===== config.mk =====
export PLATFORM = ihp-sg13g2
export DESIGN_NAME = dequeue_sequencer
export DESIGN_NICKNAME = d
export VERILOG_FILES = /design/src/rtl/dequeue_sequencer.sv
export SDC_FILE = /design/constraint.sdc
export NUM_CORES = 1
export LEC_CHECK = 0
export BUFFER_PORTS_ARGS = -buffer_cell sg13g2_buf_4
export CORE_ASPECT_RATIO = 1.1
export CORE_MARGIN = 25
export CORE_UTILIZATION = 30
export DETAILED_ROUTE_END_ITERATION = 16
export PLACE_DENSITY = 0.56
export SLEW_MARGIN = 15
export SYNTH_ARGS = -nofsm -noshare
export SYNTH_HDL_FRONTEND = slang
export SYNTH_SLANG_ARGS = --single-unit

===== constraint.sdc =====
create_clock -name clock -period 1.3 [get_ports clock]
set_input_delay 0.065 -clock clock [delete_from_list [all_inputs] [get_ports clock]]
set_output_delay 0.065 -clock clock [all_outputs]
set_load 0.02 [all_outputs]

===== src/rtl/dequeue_sequencer.sv =====
//------------------------------------------------------------------------------
// dequeue_sequencer: holds an accepted ICD mask as a pending set and issues one
// dequeue pulse per requested channel once that channel is non-empty.
// Revision: 1.0
//------------------------------------------------------------------------------
`default_nettype none

module dequeue_sequencer #(
  parameter int NUM_CHANNELS      = 4,
  parameter int STALL_COUNT_WIDTH = 8,
  parameter int TIMEOUT_CYCLES    = 200
) (
  input  logic                         clock,
  input  logic                         reset,
  input  logic                         enable,
  input  logic                         flush,
  input  logic                         request_valid,
  input  logic [NUM_CHANNELS-1:0]      request_icd,
  output logic                         request_ready,
  input  logic [NUM_CHANNELS-1:0]      channel_empty,
  output logic [NUM_CHANNELS-1:0]      dequeue_signals,
  output logic [NUM_CHANNELS-1:0]      pending,
  output logic                         busy,
  output logic [STALL_COUNT_WIDTH-1:0] stall_count,
  output logic                         timeout
);

  typedef enum logic [0:0] {
    IDLE  = 1'b0,
    DRAIN = 1'b1
  } state_t;

  localparam logic [STALL_COUNT_WIDTH-1:0] STALL_MAX    = '1;
  localparam logic [STALL_COUNT_WIDTH-1:0] TIMEOUT_LAST = STALL_COUNT_WIDTH'(TIMEOUT_CYCLES - 1);

  state_t                  state;
  logic [NUM_CHANNELS-1:0] fire;
  logic [NUM_CHANNELS-1:0] remaining;
  logic [NUM_CHANNELS-1:0] next_pending;
  logic                    accept;
  logic                    stalled;

  // Reset gates fire so a reset arriving mid-drain never emits a pulse.
  always_comb begin
    fire          = (enable && !flush && !reset) ? (pending & ~channel_empty) : '0;
    remaining     = pending & ~fire;
    request_ready = reset ? enable : (enable && !flush && (remaining == '0));
    accept        = request_valid && request_ready && !reset;
    next_pending  = accept ? request_icd : remaining;
    stalled       = (state == DRAIN) && (fire == '0);
  end

  assign dequeue_signals = fire;
  assign busy            = (state == DRAIN);

  always_ff @(posedge clock) begin
    if (reset) begin
      state       <= IDLE;
      pending     <= '0;
      stall_count <= '0;
      timeout     <= 1'b0;
    end else if (enable) begin
      if (flush) begin
        state       <= IDLE;
        pending     <= '0;
        stall_count <= '0;
      end else begin
        pending <= next_pending;
        state   <= (next_pending != '0) ? DRAIN : IDLE;
        if (stalled) begin
          if (stall_count != STALL_MAX) begin
            stall_count <= stall_count + 1'b1;
          end
          if (stall_count == TIMEOUT_LAST) begin
            timeout <= 1'b1;
          end
        end else begin
          stall_count <= '0;
        end
      end
    end
  end

endmodule

`default_nettype wire


# ---- Word level (Yosys, flattened, before mapping)
# Cells that the tools add are included.
dict set report totals {
  reg_bits 14
  input_bits 13
  output_inout_bits 19
  elab_cells 35
}
dict set report classes {
  addsub 1
  n_eq_ne 3
  mux 9
  bitwise 5
  n_reduce_logical 13
}
# operator count
set ops {}
lappend ops {{$mux 8} 3}
lappend ops {{$mux 4} 3}
lappend ops {{$add 8x1->8 const B} 1}
lappend ops {{$and 4x4->4} 2}
lappend ops {{$eq 8x8->1 const B} 1}
lappend ops {{$logic_not 4->1} 2}
lappend ops {{$ne 8x8->1 const B} 1}
lappend ops {{$not 4->4} 2}
lappend ops {{$logic_and 1x1->1} 6}
lappend ops {{$reduce_and 4->1} 1}
lappend ops {{$reduce_bool 4->1} 1}
lappend ops {{$mux 1} 3}
lappend ops {{$ne 3x2->1 const B} 1}
lappend ops {{$logic_not 1->1} 2}
lappend ops {{$reduce_and 2->1} 1}
lappend ops {{$not 1->1} 1}

# ---- Logic depth before layout (Yosys ltp)
# Gate-level depths: netlist of the first run.
dict set report logic_depth {
  word_depth 15
  ltp_mapped 6
  depth_no_buf 5
}

# ---- Least setup slack after synthesis of the first run
# No wires, ideal clock.
dict set report synth_path {
  path_kind {reg2reg}
  from {register state, in the netlist busy}
  to {register stall_count[2]}
  setup_ns 0.131
  arrival_time_ns 0.909
  t_required_ns 1.169
  slack_ns 0.260
  path_stages_with_launch 6
  path_buffers 0
  period_less_slack_ns 1.040
  cell_sequence {dfrbpq_1 > nor2b_1 > nand4_1 > a21oi_1 > o21ai_1 > nor3_1}
}
dict set report synth_between {
  elab_chain_cells 3
  word_cells_on_any_way 5
  cone_classes {eq/ne (1); mux (2); reduce/logical (2)}
}
# item line_no
set synth_lines {}
lappend synth_lines {{start: declaration} 36} ;# state_t state;
lappend synth_lines {{start signal: assignment} 69} ;# state <= (next_pending != '0) ? DRAIN : IDLE;
lappend synth_lines {{$logic_and 1x1->1 *} 50} ;# stalled = (state == DRAIN) && (fire == '0);
lappend synth_lines {{$ne 3x2->1 (no source line) or $mux 8 (tied branches)} --}
lappend synth_lines {{$reduce_and 2->1 (no source line) or $mux 8 (tied branches)} --}
lappend synth_lines {{end signal: assignment} 72} ;# stall_count <= stall_count + 1'b1;
lappend synth_lines {{end: declaration} 24} ;# output logic [STALL_COUNT_WIDTH-1:0] stall_count,
# Mark *: on every way between the ends. The rest lies on a longest branch, timed or not.
# A chain may end at the register's enable or synchronous reset.

# ---- Final worst setup path of the first run
dict set report layout_path {
  from {register state, in the netlist busy}
  to {register stall_count[6]}
}
# The elaborated chain is that of the path after synthesis.

==> results.ini, run 1 <==
[status]
status=finished clean

[clock_network]
clock_latency_ns=0.17
postCtsSetupRepairBufs=0
cts_hold_buf=0
cts_resized=0
numCtsBuffers=3
clockBufferDepth=2
cts.clk_slew.worst_paths_ns=0.05
cts.sinks=14
root_buffer=buf_4
cts_tree=built
cts_htree_levels=1

[synth]
synth_area_leaders=dfrbpq_1 (41%), a21oi_1 (6.5%), nand2_1 (6.1%)
yosys_warnings=1
yosysTopAreaCellShare_pct=41.0
ys_ff_latch=14
syn_inst=120
synth_cell_types=24
synthesis.area_mm2=0.00167
yosysTopAreaCell=dfrbpq_1
ys_seq_area_share_pct=41.0
avgSynthCellArea_um2=14.0

[timing]
hold_viol=0
drv_slew=0
max_freq_mhz=885
slew-limit-headroom_pct=92.1
fin_crit_sh_pct=86.9
rsz0062_at_grt=false
setup_violations=0
finalCriticalPeriod_ns=1.13
skew_ns=0.00245
tightest_slew_ns=0.199
drv_fanout=0
setup_tns_ns=0

[setup_path]
path_buf_inv=1
cp-endpoint=stall_count[6]
worstPathRequired_ns=1.35
timing.rr.end=stall_count[6]
crit_chain=nor2b_1 -> nand4_1 -> a21oi_1 -> o21ai_1 -> buf_1 -> nor3_1
timing_worst_setup_path_type=reg2reg
regToRegSetupSlack_ns=0.17
cp_data_arrival_time_ns=1.18
critPathMaxStageDelay_ns=0.22
path_delay_family=simple AND/OR/NAND/NOR gates
r2r-start=busy
startpoint_type=flip-flop
startpoint=busy
endpoint_kind=flip-flop
crit_slowest_cell=dfrbpq_1
worstSetupPathDepth=6
rr_worst_depth=6
worstPathMaxFanout=7

[die]
start_util_pct=31.4
die-area_mm2=0.0156
chipHeight_um=128
nWellTaps=0
die_x_um=121
core_mm2=0.00533
io_pins=32
rows=20

[finish]
final_cell_mix=buf_4 (34), nand2_1 (14), dfrbpq_1 (14), tiehi (14), nor2_1 (13)
nNetsFinal=185
mostFrequentLayoutCell=buf_4
multi_input_area_um2=882
regArea_um2=686
nFillCells=355
antennaDiodeCount=0
drive_above_1_share_pct=21.8
syn2layout_area_growth_pct=34.1
stdcell_count=170

[hold_path]
worst_hold_path_type=in2reg

[power]
ir_worst_vdd_uv=3000
p_per_area_mw_per_mm2=371
power.leakage_nw=201

[placed_design]
portBuffers=31
gp_congestion=0.564
dp.cells=167
dpl.hpwl_mm=3.59

[detailed_routing]
vias=969
viasPerCell=5.70
drtIter0Drc=57
wl_per_cell_um=24.5
drt_pre_antenna_iters=4
drc=0
routed_wl_mm=4.16
postRouteAntennaNets=0

[global_route]
grt_pass1_wl_mm=6.39
grt_max_degree=9
grt_usage_pct=3.82
grt-ovfl-total=0
grt_pass1_vias=976
grt_antenna_before_repair=0

[job]
max_cap_violations=0

==> registers in the layout (all words and copies together), names as in the netlist <==
signal	cells
pending	4
timeout	1
busy	1
stall_count	8
==> per-stage QoR <==
stage	util (%)	power, mW	area [µm²]	hold WS, ns	setup slack (ns)
finish	42.1	0.833	2250	0.0487	0.170
global route	42.1	0.869	2250	0.0411	0.0532
CTS	42.1	0.844	2250	0.0424	0.168
detailed placement	41.3	0.669	2200	0.236	0.194
global placement	41.3	0.669	2200	0.241	0.239
floorplan	-	0.633	1770	0.118	0.260
==> final cells by class <==
type	count	share of cell area, %
clock buffer	3	1.94
tie	14	4.52
sequential	14	30.5
inverter	10	2.42
timing repair buffer	35	21.3
multi-input combinational	94	39.3
==> logic make-up after synthesis <==
kind of cell    after synthesis  synth area share (%)
xor+xnor                      3                  2.60
flops                        14                  41.0
buf+inv                      11                  5.96
simple gates                 64                  34.3
compound gates               27                  15.7
other cells                   1                 0.433
==> synthesized netlist by cell type, drive strengths merged <==
cell / n
nand2: 15
dfrbpq: 14
nor2: 13
a21oi: 12
inv: 10
o21ai: 9
nand4: 7
nor2b: 6
nand2b: 5
nand3: 5
a22oi: 4
and4: 4
nor3: 4
and2: 3
a221oi: 2
xnor2: 2
buf: 1
nor4: 1
or2: 1
tiehi: 1
xor2: 1
==> report_power, final <==
group          switching (mW)  internal (mW)
logic                  0.0409         0.0355
registers             0.00169          0.583
clock network          0.0869         0.0852
total                   0.129          0.704
==> routing by layer <==
metal,vias to the layer above,global-route usage (%),wire [µm],part of all wire (%)
Metal2,435,9.06,1990,48
Metal4,0,0,65,1.6
Metal5,-,0,0,0
Metal3,14,6.48,2100,51
Metal1,520,-,-,-
==> worst min path at each step <==
stage,slack [ns],end,from,cells after the start
detailed placement,0.24,pending[3],reset,2
global placement,0.24,pending[3],reset,2
CTS,0.04,pending[3],reset,2
global route,0.04,pending[3],reset,2
floorplan,0.12,pending[3],reset,1
finish,0.05,pending[3],reset,2
Note: power is estimated with default switching activity, not from simulation.
==> inputs of run 2 (changes only) <==
- BUFFER_PORTS_ARGS: -buffer_cell sg13g2_buf_4 -> unset
- CELL_PAD_IN_SITES_DETAIL_PLACEMENT: unset -> 0
- CELL_PAD_IN_SITES_GLOBAL_PLACEMENT: unset -> 2
- DONT_BUFFER_PORTS: unset -> 1
- PLACE_DENSITY: 0.56 -> 0.71
==> run 2 against run 1 <==
Compared with the run above:
- cell count decreased by 12%
- largest power group unchanged
- highest routed layer unchanged
- clock skew increased by 0.0035 ns
- core utilization decreased by 6.1 points
==> results.ini, run 2 (synthesized netlist as in run 1, its figures left out) <==
[global_route]
grt_pass1_vias=935  ; -4.2%
grt_pass1_wl_mm=6.24  ; -2.5%
grt_max_degree=11  ; +2
grt_usage_pct=3.76  ; -0.060 points
grt-ovfl-total=0  ; unchanged
grt_antenna_before_repair=0  ; unchanged

[detailed_routing]
vias=929  ; -4.1%
routed_wl_mm=4.13  ; -0.67%
wl_per_cell_um=27.6  ; +13%
drt_pre_antenna_iters=3  ; -1
drtIter0Drc=25  ; -56%
drc=0  ; unchanged
postRouteAntennaNets=0  ; unchanged
viasPerCell=6.19  ; +8.7%

[job]
max_cap_violations=0  ; unchanged

[hold_path]
min_from=enable
holdPathStages=2  ; unchanged
worst_hold_path_type=in2reg

[finish]
largest_reg_flops=8  ; unchanged
final_cell_mix=nand2_1 (14), dfrbpq_1 (14), tiehi (14)
top_register=stall_count
reg.largest.list=stall_count (8), pending (4)
drive_above_1_share_pct=4.67  ; -17 points
antennaDiodeCount=0  ; unchanged
stdcell_area_mm2=0.00192  ; -15%
nNetsFinal=165  ; -11%
syn2layout_area_growth_pct=14.6

[die]
start_util_pct=31.4  ; unchanged
rows=20  ; unchanged
io_pins=32  ; unchanged
chipHeight_um=128  ; unchanged
die_x_um=121  ; unchanged
core_mm2=0.00533  ; unchanged
nWellTaps=0  ; unchanged
die-area_mm2=0.0156  ; unchanged

[setup_path]
startpoint=busy
cp_data_arrival_time_ns=1.16  ; -0.02 ns
startpoint_type=flip-flop
crit_chain=nor2b_1 -> nand4_1 -> a21oi_1 -> o21ai_1 -> buf_8 -> nor3_1
crit_slowest_cell=dfrbpq_1
rr_worst_depth=6  ; unchanged
worstPathRequired_ns=1.35  ; about the same
critPathMaxStageDelay_ns=0.19  ; -0.03 ns
r2r-start=busy
worstPathMaxFanout=7  ; unchanged
endpoint_kind=flip-flop
timing_worst_setup_path_type=reg2reg

[timing]
drv_slew=0  ; unchanged
setup_tns_ns=0  ; unchanged
finalCriticalPeriod_ns=1.11  ; -0.0191 ns
slew-limit-headroom_pct=90.4  ; -1.7 points
hold_viol=0  ; unchanged
tightest_slew_ns=0.241  ; +0.0416 ns
drv_fanout=0  ; unchanged
rsz0062_at_grt=false
setup_slack_ns=0.189  ; +0.0191 ns
setup_violations=0  ; unchanged
skew_ns=0.00596  ; +0.00351 ns
fin_crit_sh_pct=85.5  ; -1.5 points
max_freq_mhz=900  ; +1.7%

[power]
ir_worst_vdd_uv=4420  ; +47%
p_per_area_mw_per_mm2=426  ; +15%
power.leakage_nw=213  ; +5.7%

[clock_network]
cts.sinks=14  ; unchanged
root_buffer=buf_4
clockBufferDepth=2  ; unchanged
cts_htree_levels=1  ; unchanged
clock_latency_ns=0.18  ; about the same
cts.clk_slew.worst_paths_ns=0.06  ; about the same
numCtsBuffers=3  ; unchanged
cts_tree=built

[status]
status=finished clean

[placed_design]
place_area_mm2=0.00180  ; -18%
portBuffers=0  ; -100%
dpl.hpwl_mm=3.40  ; -5.2%
dp_slack_ns=0.141  ; -0.0538 ns
gp_congestion=0.518  ; -8.1%

-- run 2: final timing paths --
| check | slack [ns] | to |
|---|---|---|
| max | 0.19 | stall_count[2] |
| min | 0.01 | timeout |
| max reg2reg | 0.19 | stall_count[2] |
| min reg2reg | 0.36 | stall_count[0] |
-- run 2: layout make-up --
class,count,area (µm²)
Fill cell,381,3410
Inverter,10,54.4
Multi-Input combinational cell,94,882
Sequential cell,14,686
Timing Repair Buffer,15,152
Tie cell,14,102
Clock buffer,3,43.5
-- run 2: worst max-delay path: cells and delay by family, from the launching register on --
kind | cells | cell delay, ns
buf+inv | 1 | 0.11
simple gates | 3 | 0.41
compound gates | 2 | 0.27
flops | 1 | 0.19
-- run 2: timing repair --
action | CTS | global route
setup buffers | 0 | 1
hold buffers | 3 | 0
hold endpoints to repair | 5 | 0
endpoints found under the setup margin | 0 | 2
gates resized for setup | 0 | 0
-- run 2: report_power, final --
part	internal, mW	total [mW]	switching [mW]
Sequential	0.582	0.584	0.00148
Clock	0.0855	0.182	0.0963
Combinational	0.0219	0.0524	0.0305
Total	0.690	0.818	0.128
-- run 2: through the flow --
stage          power (mW)  hold WS (ns)  cells  util, %
6_report            0.818        0.0141    150     36.0
3_3_place_gp        0.635         0.125    143     33.8
3_5_place_dp        0.635         0.123    143     33.8
4_1_cts             0.823        0.0305    149     35.5
2_1_floorplan       0.633         0.118    133        -
5_1_grt             0.849        0.0251    150     36.0
-- run 2: routing by layer --
| layer | track usage (%) | part of all wire [%] | routed length [µm] | vias to the layer above |
|---|---|---|---|---|
| Metal1 | - | - | - | 484 |
| Metal2 | 9.49 | 53 | 2180 | 429 |
| Metal3 | 5.94 | 46 | 1900 | 16 |
| Metal4 | 0 | 1.3 | 52 | 0 |
| Metal5 | 0 | 0 | 0 | - |
==> inputs of run 3 (changes only) <==
- ABC_AREA: unset -> 1
==> run 3 against run 2 <==
Compared with the run above:
- global-route usage decreased by 0.22 points
- via count decreased by 3.6%
- combinational power decreased by 28%
- fmax decreased by 0.18%
- critical path depth increased by 3
- register-to-register slack about the same
- clock-buffer cell count unchanged
- design area increased by 7.3%
- sequential power about the same
- worst hold slack got worse by 0.00089 ns
- critical endpoint is now stall_count[6]
- largest cell class unchanged
- largest power group unchanged
- highest routed layer unchanged
==> results.ini, run 3 <==
[timing]
setup_slack_ns=0.187  ; -0.00195 ns
max_freq_mhz=898  ; -0.18%
tightest_slew_ns=0.326  ; +0.0852 ns
holdWs_ns=0.0132  ; -0.000887 ns
drv_fanout=0  ; unchanged
slew-limit-headroom_pct=87.0  ; -3.4 points
setup_violations=0  ; unchanged
skew_ns=0.00767  ; +0.00171 ns
setup_tns_ns=0  ; unchanged
finalCriticalPeriod_ns=1.11  ; +0.00195 ns
rsz0062_at_grt=false
hold_viol=0  ; unchanged
fin_crit_sh_pct=85.6  ; +0.15 points
drv_slew=0  ; unchanged

[synth]
synthTopCellsByCount=inv_1 (16), nand2_1 (15), dfrbpq_1 (14)
synthesis.area_mm2=0.00175  ; +4.7%
yosys_warnings=1  ; unchanged
synthFlopType=dfrbpq_1
ys_ff_latch=14  ; unchanged
synth.most_common_cell=inv_1
yosysTopAreaCellShare_pct=39.1  ; -1.8 points
synth_cell_types=26  ; +8.3%
yosysTopAreaCell=dfrbpq_1
avgSynthCellArea_um2=13.9  ; -0.33%
ys_seq_area_share_pct=39.1  ; -1.8 points
syn_inst=126  ; +5.0%
synth_area_leaders=dfrbpq_1 (39%), nand2_1 (6.2%), nand4_1 (5.6%)

[finish]
stdcell_area_mm2=0.00206  ; +7.3%
drive_above_1_share_pct=17.8  ; +13 points
antennaDiodeCount=0  ; unchanged
reg.largest.list=stall_count (8), pending (4)
largest_reg_flops=8  ; unchanged
nFillCells=362  ; -5.0%
final_cell_mix=buf_1 (21), inv_1 (16), nand2_1 (15)
final_util_pct=37.8  ; +1.8 points
top_register=stall_count
mostFrequentLayoutCell=buf_1
stdcell_count=163  ; +8.7%
nNetsFinal=178  ; +7.9%
syn2layout_area_growth_pct=17.5

[global_route]
grt_pass1_vias=918  ; -1.8%
grt_max_degree=13  ; +2
grt_usage_pct=3.54  ; -0.22 points
grt-ovfl-total=0  ; unchanged
grt_pass1_wl_mm=6.26  ; +0.47%
grt_antenna_before_repair=0  ; unchanged

[die]
core_mm2=0.00544  ; +2.0%
io_pins=32  ; unchanged
nWellTaps=0  ; unchanged
die-area_mm2=0.0160  ; +2.8%
chipHeight_um=130  ; +1.4%
start_util_pct=32.2  ; +0.81 points
rows=20  ; unchanged
die_x_um=123  ; +1.4%

[power]
internal_power_mw=0.676  ; -2.0%
p_clk_share_pct=21.9  ; -0.3 points
power.leakage_nw=216  ; +1.4%
p_per_area_mw_per_mm2=385  ; -9.7%
p_sw_mw=0.116  ; -9.2%
total_power_mw=0.793  ; -3.1%
pwr-share-seq_pct=73.3  ; +1.9 points
switching_share_pct=14.7  ; -0.98 points
comb_power_share_pct=4.8  ; -1.6 points
ir_worst_vdd_uv=3120  ; -29%

[placed_design]
dp_slack_ns=0.112  ; -0.0283 ns
dpl.hpwl_mm=3.45  ; +1.6%
gp_congestion=0.527  ; +1.7%
dp.cells=156  ; +9.1%
portBuffers=0  ; unchanged
place_area_mm2=0.00197  ; +9.3%

[setup_path]
timing_worst_setup_path_type=reg2reg
cp-endpoint=stall_count[6]
r2r-start=stall_count[1]
rr_worst_depth=9  ; +3
worstPathRequired_ns=1.36  ; about the same
startpoint_type=flip-flop
regToRegSetupSlack_ns=0.19  ; about the same
startpoint=stall_count[1]
endpoint_kind=flip-flop
timing.rr.end=stall_count[6]
worstPathMaxFanout=4  ; -3
cp_data_arrival_time_ns=1.17  ; about the same

[detailed_routing]
drc=0  ; unchanged
routed_wl_mm=4.15  ; +0.41%
drtIter0Drc=39  ; +56%
drt_pre_antenna_iters=3  ; unchanged
vias=896  ; -3.6%
wl_per_cell_um=25.5  ; -7.6%
postRouteAntennaNets=0  ; unchanged
viasPerCell=5.50  ; -11%

[clock_network]
root_buffer=buf_4
cts_tree=built
clock_latency_ns=0.18  ; about the same
cts_resized=0  ; unchanged
clockBufferDepth=2  ; unchanged
numCtsBuffers=3  ; unchanged
cts_htree_levels=1  ; unchanged
cts.clk_slew.worst_paths_ns=0.05  ; about the same
cts.sinks=14  ; unchanged

[hold_path]
worst_hold_path_type=in2reg

[job]
max_cap_violations=0  ; unchanged

[status]
status=finished clean

-- run 3: cell count changes after synthesis, sizes merged, moves of 5 or more --
cell   before  now
nand2      15   23
nor3        4   10
inv        10   19
o21ai       9    4
-- run 3: repair_timing --
| action | 4_1_cts | 5_1_grt |
|---|---|---|
| endpoints found under the setup margin | 0 | 6 |
| hold buffers | 1 | 0 |
| endpoints found under the hold margin | 6 | 0 |
| setup buffers | 0 | 3 |
-- run 3: kinds of logic (layout without fill, tap and decap cells) --
group           Yosys count  in the layout  synth area share, %
xor+xnor                  4              4                 3.31
simple gates             64             64                 35.9
flops                    14             14                 39.1
compound gates           22             22                 13.8
buf+inv                  21             45                 7.45
other cells               1             14                0.414
-- run 3: critical path: stages (launching register included) --
cell	delay, ns
dfrbpq_1	0.18
nand2_1	0.08
nor2b_2	0.07
nand2_2	0.08
inv_1	0.05
nand2_1	0.09
nor2b_2	0.10
xnor2_1	0.11
nand4_1	0.14
a21oi_2	0.09
-- run 3: how the worst min path moves through the flow --
stage	slack [ns]	to	cells past startpoint	start
after floorplan	0.17	dequeue_signals[0]	1	channel_empty[0]
after global placement	0.13	timeout	1	reset
after detailed placement	0.13	stall_count[4]	1	reset
after CTS	0.02	pending[0]	2	enable
after global routing	0.02	pending[0]	2	reset
final	0.01	pending[0]	2	enable
-- run 3: area by class of cell --
class	instances	area (µm²)	area share, %
inverters	19	116	5.64
flip-flops and latches	14	686	33.3
clock buffers	3	43.5	2.11
repair buffers	23	183	8.90
tie cells	14	102	4.93
multi-input cells	90	929	45.1
-- run 3: metal layers --
| layer | track usage (%) | wire length [µm] |
|---|---|---|
| Metal2 | 8.70 | 2220 |
| Metal3 | 5.79 | 1920 |
| Metal4 | 0 | 6 |
| Metal5 | 0 | 0 |
-- run 3: power groups by stage --
stage               registers (mW)  logic, mW  clock network, mW
floorplan                    0.590     0.0307                  0
global placement             0.590     0.0330                  0
detailed placement           0.590     0.0330                  0
CTS                          0.580     0.0374              0.186
global route                 0.580     0.0428              0.197
finish                       0.581     0.0377              0.174
